[src/rtl/piso_shift_controller.sv]
// Parallel-in / serial-out sequencer: accepts a word on a valid/ready
// handshake and shifts it out one bit per unpaused clock, then pulses done.
module piso_shift_controller #(
    parameter int WIDTH     = 4,
    parameter bit MSB_FIRST = 1'b1
) (
    input  logic             clk,
    input  logic             rst,
    input  logic [WIDTH-1:0] pi,
    input  logic             in_valid,
    output logic             in_ready,
    input  logic             pause,
    output logic             so,
    output logic             so_valid,
    output logic             busy,
    output logic             done
);

    localparam int CNT_W = $clog2(WIDTH + 1);
    localparam logic [CNT_W-1:0] LAST = CNT_W'(WIDTH - 1);

    typedef enum logic [1:0] {
        IDLE,
        SHIFT,
        DONE
    } state_t;

    state_t           state_q, state_d;
    logic [WIDTH-1:0] sreg_q, sreg_d;
    logic [CNT_W-1:0] cnt_q, cnt_d;
    logic             out_bit;

    always_ff @(posedge clk) begin
        if (rst) begin
            state_q <= IDLE;
            sreg_q  <= '0;
            cnt_q   <= '0;
        end else begin
            state_q <= state_d;
            sreg_q  <= sreg_d;
            cnt_q   <= cnt_d;
        end
    end

    always_comb begin
        state_d = state_q;
        sreg_d  = sreg_q;
        cnt_d   = cnt_q;
        case (state_q)
            IDLE: begin
                if (in_valid) begin
                    sreg_d  = pi;
                    cnt_d   = '0;
                    state_d = SHIFT;
                end
            end
            SHIFT: begin
                if (!pause) begin
                    if (MSB_FIRST) sreg_d = sreg_q << 1;
                    else           sreg_d = sreg_q >> 1;
                    // Counter clears on the last bit so it never passes WIDTH-1.
                    if (cnt_q == LAST) begin
                        cnt_d   = '0;
                        state_d = DONE;
                    end else begin
                        cnt_d = cnt_q + 1'b1;
                    end
                end
            end
            DONE:    state_d = IDLE;
            default: state_d = IDLE;
        endcase
    end

    assign out_bit  = MSB_FIRST ? sreg_q[WIDTH-1] : sreg_q[0];
    assign in_ready = (state_q == IDLE);
    assign busy     = (state_q == SHIFT) || (state_q == DONE);
    assign done     = (state_q == DONE);
    assign so       = (state_q == SHIFT) ? out_bit : 1'b0;
    assign so_valid = (state_q == SHIFT) && !pause;

endmodule

[config.mk]
export PLATFORM = asap7
export DESIGN_NAME = piso_shift_controller
export DESIGN_NICKNAME = d
export VERILOG_FILES = /design/src/rtl/piso_shift_controller.sv
export SDC_FILE = /design/constraint.sdc
export NUM_CORES = 1
export LEC_CHECK = 0
export ABC_AREA = 1
export ABC_CLOCK_PERIOD_IN_PS = 170
export BUFFER_PORTS_ARGS = -buffer_cell BUFx2_ASAP7_75t_R
export CAP_MARGIN = 20
export CORE_MARGIN = 2.5
export CORE_UTILIZATION = 48
export CORNER = BC
export CTS_BUF_LIST = BUFx16f_ASAP7_75t_R
export DETAILED_ROUTE_END_ITERATION = 16
export HOLD_SLACK_MARGIN = 2.0
export MAX_ROUTING_LAYER = M5
export PLACE_DENSITY = 0.74
export SLEW_MARGIN = 20
export SYNTH_ARGS = -nofsm -noshare
export SYNTH_HDL_FRONTEND = slang
export SYNTH_SLANG_ARGS = --single-unit
export TNS_END_PERCENT = 100
[constraint.sdc]
# times in ps, capacitances in fF
create_clock -name clk -period 170 [get_ports clk]
set_clock_uncertainty 20 [all_clocks]
set_input_delay 17 -clock clk [delete_from_list [all_inputs] [get_ports clk]]
set_output_delay 17 -clock clk [all_outputs]
set_load 0.5 [all_outputs]
== After elaboration in Yosys (flattened, before gate mapping) ==
Cells that the tools add are included.
Storage, ports and cells
  memories kept: 0
  input port bits: 8
  bits in read-only memories: 0
  bits in writable memories: 0
  output and inout port bits: 5
  bits in registers: 9
  latch bits: 0
Cells by class
  multiplexer cells: 12
  multiply operators: 0
  equal/unequal tests: 6
  magnitude comparators: 0
  divide/modulo/power cells: 0
  shifts and indexed selects: 0
  bitwise gates (word level): 0
  reduce and logical (&&, ||, !) cells: 7
  $add $sub $neg: 1
Operators by type and width (number)
  $mux W3: 3
  $mux W4: 2
  $pmux W4 S2: 1
  $mux W2: 3
  $ne A2 B2 Y1 const B: 3
  $pmux W3 S2: 1
  $reduce_and A3 Y1: 2
  $pmux W2 S2: 1
  $add A3 B1 Y3 const B: 1
  $eq A3 B2 Y1 const B: 1
  $eq A2 B1 Y1 const B: 1
  $eq A2 B2 Y1 const B: 1
  $logic_not A2 Y1: 1
  $reduce_bool A2 Y1: 1
  $logic_and A1 B1 Y1: 1
  $logic_not A1 Y1: 1
  $logic_or A1 B1 Y1: 1
  $mux W1: 1

== Logic depth before layout (Yosys ltp) ==
Gate-level depths: netlist (run 1).
  word-level depth: 4
  depth in mapped cells: 8

== Least setup slack after synthesis (run 1) ==
Ideal clock, no wire load.
  path type: register -> register
  from: register state_q[0]
  to: register sreg_q[1]
  library setup time: 15.4 ps
  clock period less this slack: 171.1 ps
  cell stages (with the launch flop): 7
  arrival: 135.7 ps
  setup slack: -1.1 ps
  cells stage by stage: DFFHQNx1 -> NOR2x2 -> NAND2x2 -> NAND2x2 -> INVx4 -> NOR2x1 -> NOR2x2
Between the ends
  longest elaborated chain between the ends: 3
  elaborated cells on any way between the ends: 7
  those cells by class: 3 x eq/ne; 1 x mux; 3 x reduce/logical
RTL lines
  start: declaration: RTL line 28  | state_t state_q, state_d;
  start signal: assignment: RTL line 39  | state_q <= state_d;
  $eq A2 B1 Y1 or $logic_not A2 Y1 (tied branches): RTL line 49  | case (state_q)
  $ne A2 B2 Y1 (no source line) or $reduce_bool A2 Y1 (tied branches)
  $reduce_and A3 Y1 (no source line)
  end signal: assignment: RTL line 40  | sreg_q <= sreg_d;
  end: declaration: RTL line 29  | logic [WIDTH-1:0] sreg_q, sreg_d;
Several ways; a longest one is shown, not always the timed one.
A chain may end at the register's enable or synchronous reset.

== Worst setup path after layout (run 1) ==
  from: register state_q[0]
  to: output port busy
Between the ends
  longest elaborated chain between the ends: 2
  elaborated cells on any way between the ends: 3
  those cells by class: 2 x eq/ne; 1 x reduce/logical
RTL lines
  $eq A2 B1 Y1 or $eq A2 B2 Y1 (tied branches): RTL line 77  | assign busy = (state_q == SHIFT) || (state_q == DONE);
  $logic_or A1 B1 Y1 (*): RTL line 77
  end: declaration: RTL line 15  | output logic busy,
Every way passes the cells marked *; elsewhere a longest branch is shown, timed or not.

==> results of run 1 <==
-- per-stage QoR --
step,area (um^2),TNS (ps)
4_1_cts,13.7,-20.0
6_report,14.2,-36.2
2_1_floorplan,8.97,0
3_3_place_gp,11.0,0
3_5_place_dp,11.0,0
5_1_grt,14.2,-62.2
-- kinds of logic after synthesis --
family / count (synthesis)
simple gates: 29
flops: 9
compound gates: 18
buf+inv: 15
-- worst min-delay path, cell delays in order --
cell,delay [ps]
BUFx2,11
NAND2x1,8
OAI21x1,6
NOR2x1,9
NOR2x2,8
-- routing by layer --
metal / vias to the layer above / share of wire / GRT usage / wire [um]
M1: 300 / - / - / -
M4: 12 / 0.088 / 0.0245 / 20
M6: 0 / 0 / - / 0
M2: 376 / 0.33 / 0.0581 / 74
M7: - / 0 / - / 0
M5: 0 / 0.031 / 0.0150 / 7
M3: 28 / 0.55 / 0.0651 / 124
-- state kept, by name, indices dropped and copies added, names as in the netlist --
name and flops:
state_q 2, cnt_q 3, sreg_q 4
-- worst paths after layout --
kind                            startpoint         to  depth (start not counted)
worst max register to register  state_q[0]  sreg_q[3]                          7
worst min register to register    cnt_q[2]   cnt_q[2]                          1
worst min-delay path                 pi[3]  sreg_q[3]                          5
worst max-delay path            state_q[0]       busy                          5
-- cells in the mapped netlist --
master	count	area share
AO21x1	2	0.020
NOR2x1	9	0.088
DFFHQNx1	9	0.29
NAND2x1	5	0.049
NOR2x2	4	0.065
OR2x2	2	0.020
INVx2	1	0.0065
NAND3x1	4	0.072
INVx1	10	0.049
NAND2x2	4	0.065
OA21x2	1	0.011
AND2x4	1	0.016
BUFx2	1	0.0081
BUFx6f	1	0.016
OAI21x1	9	0.12
INVx4	2	0.020
AOI211x1	1	0.020
AOI21x1	5	0.065
-- placed cells by master, fill, tap and decap left out, drive strengths merged --
cell type	count
BUF	41
INV	14
NOR2	13
OAI21	9
DFFHQN	9
NAND2	9
AOI21	5
NAND3	4
OR2	2
AO21	2
AND2	1
OA21	1
AOI211	1
-- power by group --
part	leakage [nW]	total (mW)	switching, mW	internal [mW]
logic	7.51	0.142	0.0712	0.0710
clock network	0.995	0.206	0.0443	0.162
registers	1.50	0.101	0.00765	0.0931
total	10.0	0.449	0.123	0.326
-- area by class of cell --
type	count	area share
clock buffers	3	0.0676
clock inverters	1	0.00307
inverters	13	0.0491
multi-input cells	47	0.390
flip-flops and latches	9	0.185
well taps	30	0.0614
repair buffers	38	0.244
-- repair_timing --
item                                    CTS  global route
setup buffers                            11             5
pin swaps                                 3             3
gates resized for setup                  10             1
endpoints found under the hold margin     5             0
hold buffers                              5             0
gates cloned                              0             0
endpoints found under the setup margin    4             8
==> metrics.cfg, run 1 <==
[outcome]
status=complete, but fails checks
violations=setup timing

[worst_setup_path]
cp_cell_sequence=INVx3 > BUFx6f > NOR2x2 > OR2x2 > BUFx3
path_delay_family=flip-flops
cp-start-kind=register
worstPathBufferInverterCount=3
worstSetupEndpointType=output pin
crit_fanout=4
path_class=reg -> out
rrSetupSlack_ps=-7
crit_required_ps=133
cp.arrival_ps=141
cpMaxStageDelayCell=DFFHQNx2
cpPeakStageDelay_ps=51

[worst_hold_path]
hold_class=in -> reg

[final_layout]
nets=120
fin_cells=141
final-seq-area_um2=2.64
nFillCells=78
final_util=0.824
multiInputGateArea_um2=5.55
drive_above_1_share=0.541
n_antenna_cell=0
area_growth_pct=59.1

[clocking]
cts_root_buffer=BUFx16f
cts.clk_slew.worst_paths_ps=6
clock_path_buffers=2
cts_buffers=3
clk_latency_ps=27
cts_tree=done
clkSinkCount=9
cts_max_level=1

[sta]
period_needed_ps=178
slew_headroom=0.874
hold_slack_ps=2.59
tightestPinTransition_ps=40.2
fin_ws_ps=-7.86
period_share=1.05
finalSetupViolCount=6
drv_slew=0
finalHoldViolCount=0
max_freq_mhz=5620
rsz0062_at_grt=yes

[place]
dp.cells=116
place_ws_ps=3.58
gp_congestion=0.517
io_buffer_count=12
dp_hpwl_um=132

[logic_synthesis]
synth_xor_xnor_area_share=0
netlist_area_um2=8.95
yosys.area_share.adder=0
synth_simple_gate_area_frac=0.375
synth_warnings=1
synth_compound_gate_area_share=0.233
synth-seq-cells=9
synth_comb_area_leader=simple AND/OR/NAND/NOR gates
ys_seq_area_frac=0.293
synthCells=71
syn_avg_cell_area_um2=0.126
synth_nets=79
ys_types=18

[routing]
viasPerCell=5.08
vias=716
wl_per_cell_um=1.61
dr.first_iter.drc_count=9
antenna_left=0
first_pass_iters=2
drc_errors=0
drt_wl_total_um=227

[grt]
grt_max_degree=8
grt_pass1_vias=722
grt_pass1_wl_um=352
grt_use_total=0.0431
grt-ovfl-total=0

[run]
drv_cap=0

[floorplanning]
start_util=0.518
die-area_um2=86.8
rows=15
coreArea_um2=17.3
die_y_um=9.32
num_io_pins=13
die_w_um=9.32

[pwr]
p_leak_nw=10.0
power_density_nw_per_um2=31500
total_power_mw=0.449
ir_worst_vdd_mv=13.0

Power figures use the tool's default switching activity.
==> run 2, diff against run 1 <==
ABC_AREA = unset   (was 1)
CORE_AREA = 2.5 2.5 6.6 6.8   (was unset)
CORE_MARGIN = unset   (was 2.5)
CORE_UTILIZATION = unset   (was 48)
DIE_AREA = 0 0 9.1 9.3   (was unset)
PLACE_DENSITY = 0.7   (was 0.74)
==> run 2 against run 1 <==
  * Register-to-register slack gained 22 ps
  * Clock power hardly changed
  * The flow still finishes with violations (setup timing)
  * Flip-flop and latch count stayed put
  * Fmax rose by 3.8%
  * Design area down 29%
  * Sequential share of layout area up 7.5 points
  * Non-clock buffer count is 18 lower
  * Critical endpoint unchanged
  * Worst setup slack better by 6.5 ps
==> metrics.cfg, run 2 <==
[logic_synthesis]
netlist_area_um2=7.06  ; -21%
synth_top_area_share=0.372  ; +0.0787
synth.area.top_cells=DFFHQNx1, INVx1, AOI21x1, AO221x1, OA21x2
synth_warnings=1  ; unchanged
synthCells=56  ; -21%
ys_types=22  ; +4
syn_avg_cell_area_um2=0.126  ; about the same
synthArstFlopShare=0  ; unchanged
yosysMostFrequentCell=INVx1
synth_common_cells=INVx1, DFFHQNx1, AOI21x1
yosys.area.top_type=DFFHQNx1
synth-seq-cells=9  ; unchanged
synth_nets=64  ; -19%
synth_flop_cell=DFFHQNx1
ys_seq_area_frac=0.372  ; +0.0787

[final_layout]
largest_register_ffs=4  ; unchanged
drive_above_1_share=0.506  ; -0.0340
top_regs=sreg_q x4, cnt_q x3, state_q x2
n_antenna_cell=0  ; unchanged
nets=86  ; -28%
fin_area_um2=10.2  ; -29%
final_common_cell=BUFx2
regMostFlops=sreg_q
nFillCells=89  ; +14%
fin_cells=107  ; -24%
final_cell_mix=BUFx2, INVx1, DFFHQNx1, AOI21x1
area_growth_pct=44.2

[clocking]
cts.clk_slew.worst_paths_ps=6  ; about the same
cts_tree=done
cts_max_level=1  ; unchanged
cts_root_buffer=BUFx16f
clkSinkCount=9  ; unchanged
cts_buffers=3  ; unchanged
clk_latency_ps=27  ; about the same
clock_path_buffers=2  ; unchanged

[place]
dp_hpwl_um=113  ; -15%
place_ws_ps=10.5  ; +6.92 ps
io_buffer_count=12  ; unchanged
gp_congestion=0.502  ; -2.9%
dp.cells=97  ; -16%
place_area_um2=8.60  ; -22%

[grt]
grt_pass1_wl_um=231  ; -34%
grt-ovfl-total=0  ; unchanged
grt_use_total=0.0294  ; -0.0137
grt_pass1_vias=515  ; -29%
grt_max_degree=8  ; unchanged

[worst_setup_path]
crit_required_ps=133  ; about the same
cpMaxStageDelayCell=DFFHQNx2
cpPeakStageDelay_ps=52  ; about the same
critical_path_depth=3  ; -2
cp-start-kind=register
cp.arrival_ps=134  ; -6 ps
crit_fanout=5  ; +1
path_delay_family=flip-flops
worstSetupEndpointType=output pin
rr_worst_depth=4  ; -3
cp_cell_sequence=BUFx6f > XOR2x2 > BUFx3
path_class=reg -> out
worstPathBufferInverterCount=2  ; -1

[routing]
vias=537  ; -25%
dr.first_iter.drc_count=9  ; unchanged
first_pass_iters=2  ; unchanged
viasPerCell=5.02  ; -1.2%
drt_wl_total_um=146  ; -36%
antenna_left=0  ; unchanged
drc_errors=0  ; unchanged
wl_per_cell_um=1.36  ; -15%

[pwr]
p_switching_mw=0.0642  ; -48%
clock_power_share=0.615  ; +0.156
ir_worst_vdd_mv=8.68  ; -33%
seqPwrFrac=0.276  ; +0.052
p_leak_nw=6.37  ; -36%
combPwrFrac=0.110  ; -0.207
total_power_mw=0.333  ; -26%
p_int_mw=0.269  ; -17%
power_density_nw_per_um2=32800  ; +4.0%
netSwitchingFraction=0.192  ; -0.0818

[sta]
tns_ps=-1.41  ; +34.8 ps
tightestPinTransition_ps=41.4  ; +1.16 ps
fin_ws_ps=-1.41  ; +6.45 ps
drv_slew=0  ; unchanged
period_needed_ps=171  ; -6.45 ps
rsz0062_at_grt=yes
period_share=1.01  ; -0.0380
slew_headroom=0.871  ; -0.00362
max_freq_mhz=5830  ; +3.8%
finalSetupViolCount=1  ; -5
finalHoldViolCount=0  ; unchanged

[floorplanning]
die_y_um=9.30  ; -0.19%
die_w_um=9.10  ; -2.3%
coreArea_um2=16.4  ; -5.1%
num_io_pins=13  ; unchanged
die-area_um2=84.6  ; -2.5%
start_util=0.430  ; -0.0879
rows=15  ; unchanged

[outcome]
violations=setup timing
status=complete, but fails checks

[run]
drv_cap=0  ; unchanged

[worst_hold_path]
hold_class=in -> reg
min_path_cells=4  ; -1

## run 2: cell count changes after synthesis, moves of 4 or more
cell	previous run	this run
NAND2x1	5	1
NAND3x1	4	0
NOR2x1	9	3
NOR2x2	4	0
OAI21x1	9	0
## run 2: tightest hold or removal path: cells and delay by family
family / cells / cell delay [ps]
buf+inv: 1 / 12
compound gates: 2 / 20
simple gates: 1 / 11
## run 2: power by group through the flow
stage | registers [mW] | clock network, mW | logic, mW
final | 0.0920 | 0.205 | 0.0365
after global routing | 0.0922 | 0.210 | 0.0383
after CTS | 0.0920 | 0.206 | 0.0365
after detailed placement | 0.0929 | 0 | 0.0322
after global placement | 0.0928 | 0 | 0.0322
after floorplan | 0.0914 | 0 | 0.0260
## run 2: final cells by class
type / instances / area (um^2) / share of cell area
Sequential cell: 9 / 2.65 / 0.261
Clock buffer: 3 / 0.962 / 0.0946
Multi-Input combinational cell: 32 / 3.48 / 0.342
Inverter: 12 / 0.583 / 0.0573
Clock inverter: 1 / 0.0437 / 0.00430
Tap cell: 30 / 0.875 / 0.0860
Timing Repair Buffer: 20 / 1.57 / 0.155
## run 2: metrics by stage
| stage | hold WS, ps | util |
|---|---|---|
| 4_1_cts | 3.82 | 0.619 |
| 3_3_place_gp | 11.4 | 0.524 |
| 2_1_floorplan | -8.27 | - |
| 3_5_place_dp | 11.3 | 0.524 |
| 6_report | 3.97 | 0.620 |
| 5_1_grt | 5.49 | 0.620 |
## run 2: routing by layer
layer / global-route usage / wire, um / vias up
M1: - / - / 231
M5: 0.0139 / 9 / 0
M2: 0.0388 / 48 / 267
M6: - / 0 / 0
M7: - / 0 / -
M3: 0.0368 / 59 / 30
M4: 0.0243 / 30 / 9
## run 2: kinds of logic (layout without fill, tap and decap cells)
group,count (synthesis),after routing,share of synthesized area
simple gates,17,17,0.240
buf+inv,15,36,0.136
compound gates,14,14,0.229
flops,9,9,0.372
xor+xnor,1,1,0.0227
## run 2: final timing paths
check	start	end	slack, ps
setup / recovery	state_q[0]	busy	-1
hold / removal	pause	cnt_q[1]	4
setup reg to reg	state_q[0]	state_q[0]	15
hold reg to reg	sreg_q[2]	sreg_q[2]	16
## run 2: repair_timing
action | CTS | global route
gates resized for setup | 4 | 2
pin swaps | 0 | 1
endpoints found under the hold margin | 6 | 0
setup endpoints to repair | 4 | 2
setup buffers | 1 | 0
hold buffers | 5 | 0
==> run 3, diff against run 2 <==
BUFFER_PORTS_ARGS = unset   (was -buffer_cell BUFx2_ASAP7_75t_R)
DONT_BUFFER_PORTS = 1   (was unset)
PLACE_DENSITY = unset   (was 0.7)
==> run 3 against run 2 <==
  * The run now ends clean
  * Wire length is 3.4% higher
  * Final cell count is 0.93% lower
  * Design area is 1.1% lower
  * Sequential share of layout area is 0.16 points higher
  * Largest cell class unchanged
  * Largest power group unchanged
  * Fmax is 4.7% higher
  * Clock power hardly changed
==> metrics.cfg, run 3 (synthesis gave the netlist of run 2 again) <==
[place]
place_area_um2=7.99  ; -7.1%
io_buffer_count=0  ; -12
gp_congestion=0.489  ; -2.5%
dp_hpwl_um=111  ; -1.5%

[sta]
period_needed_ps=164  ; -7.62 ps
tns_ps=0  ; +1.41 ps
slew_headroom=0.873  ; +0.00227
tightestPinTransition_ps=40.6  ; -0.725 ps
hold_slack_ps=4.25  ; +0.289 ps
drv_slew=0  ; unchanged
rsz0062_at_grt=no
finalSetupViolCount=0  ; -1
max_freq_mhz=6110  ; +4.7%
period_share=0.963  ; -0.0449
finalHoldViolCount=0  ; unchanged

[worst_setup_path]
cpPeakStageDelay_ps=49  ; -3 ps
crit_end=so_valid
crit_fanout=6  ; +1
rrSetupSlack_ps=9  ; -6 ps
cp_cell_sequence=INVx5 > AND3x2 > BUFx3
path_class=reg -> out
rr_endpoint=cnt_q[1]
critical_path_depth=3  ; unchanged
cp.arrival_ps=127  ; -8 ps
path_delay_family=flip-flops
worstPathBufferInverterCount=2  ; unchanged
startpoint=state_q[0]
worstSetupEndpointType=output pin
cp-start-kind=register
cpMaxStageDelayCell=DFFHQNx2
rr_worst_depth=5  ; +1
crit_required_ps=133  ; about the same
r2r-start=state_q[0]

[routing]
wl_per_cell_um=1.42  ; +4.4%
drt_wl_total_um=151  ; +3.4%
wl_m4_um=28  ; -6.7%
dr.first_iter.drc_count=35  ; +26
wl_m3_um=59  ; unchanged
m2Wirelength_um=58  ; +21%
vias=545  ; +1.5%
drc_errors=0  ; unchanged
highest_layer=M5
first_pass_iters=2  ; unchanged
antenna_left=0  ; unchanged
viasPerCell=5.14  ; +2.4%

[final_layout]
area_growth_pct=42.6
n_antenna_cell=0  ; unchanged
final_cell_mix=BUFx2, INVx1, DFFHQNx1, BUFx3, AOI21x1
nFillCells=78  ; -12%
drive_above_1_share=0.487  ; -0.0197
final-seq-area_um2=2.64  ; -0.55%
top_regs=sreg_q x4, cnt_q x3, state_q x2
final_common_cell=BUFx2
largest_register_ffs=4  ; unchanged
multiInputGateArea_um2=3.48  ; unchanged
nets=85  ; -1.2%
fin_area_um2=10.1  ; -1.1%
regMostFlops=sreg_q

[clocking]
cts_tree=done
cts_buffers=3  ; unchanged
clock_path_buffers=2  ; unchanged
cts_max_level=1  ; unchanged
clk_latency_ps=27  ; about the same
clkSinkCount=9  ; unchanged
cts.clk_slew.worst_paths_ps=6  ; about the same
cts_root_buffer=BUFx16f

[worst_hold_path]
hold_class=in -> reg

[outcome]
status=finished, final reports clean

[floorplanning]
die-area_um2=84.6  ; unchanged
die_y_um=9.30  ; unchanged
die_w_um=9.10  ; unchanged
num_io_pins=13  ; unchanged
rows=15  ; unchanged
coreArea_um2=16.4  ; unchanged
start_util=0.430  ; unchanged

[grt]
grt_pass1_vias=525  ; +1.9%
grt_use_total=0.0300  ; +0.000639
grt-ovfl-total=0  ; unchanged
grt_max_degree=7  ; -1
grt_pass1_wl_um=241  ; +4.3%

[pwr]
ir_worst_vdd_mv=8.46  ; -2.5%
p_leak_nw=6.23  ; -2.2%
power_density_nw_per_um2=33100  ; +1.1%

[run]
drv_cap=0  ; unchanged

-- run 3: changes by cell type in the layout (fill, tap and decap cells not counted), sizes merged --
cell,change
BUF,-1
-- run 3: report_power, final --
| group | leakage, nW | switching (mW) | internal (mW) |
|---|---|---|---|
| Clock | 0.995 | 0.0437 | 0.162 |
| Combinational | 3.74 | 0.0158 | 0.0207 |
| Sequential | 1.49 | 0.00484 | 0.0868 |
| Total | 6.23 | 0.0643 | 0.269 |
-- run 3: cell type report --
type                            count  share of cell area
Inverter                           12              0.0580
Sequential cell                     9               0.262
Timing Repair Buffer               19               0.146
Clock inverter                      1             0.00435
Tap cell                           30              0.0870
Multi-Input combinational cell     32               0.346
Clock buffer                        3              0.0957
-- run 3: worst min-delay path by stage --
stage                from          to  slack, ps  cells past startpoint
global route        pause  state_q[0]          4                      2
detailed placement    rst    cnt_q[1]         -7                      1
CTS                 pause  state_q[0]          4                      2
finish              pause  state_q[0]          4                      2
global placement      rst    cnt_q[1]         -7                      1
floorplan             rst    cnt_q[1]         -8                      1
-- run 3: per-stage QoR --
stage,setup WS [ps],utilization,power (mW),std cells
3_5_place_dp,8.18,0.487,0.121,88
6_report,6.22,0.613,0.333,106
5_1_grt,1.99,0.613,0.341,106
4_1_cts,2.30,0.612,0.334,106
2_1_floorplan,14.1,-,0.117,56
3_3_place_gp,9.79,0.487,0.121,88
-- run 3: routing by layer --
layer  vias up  track usage
M1         229            -
M2         276       0.0468
M3          31       0.0350
M4           9       0.0228
M5           0       0.0115
M6           0            -
M7           -            -
-- run 3: timing repair --
item	CTS	global route
setup buffers	1	0
resized for setup	1	1
pin swaps	0	0
setup endpoints to repair	1	1
hold endpoints to repair	9	0
hold buffers	13	0
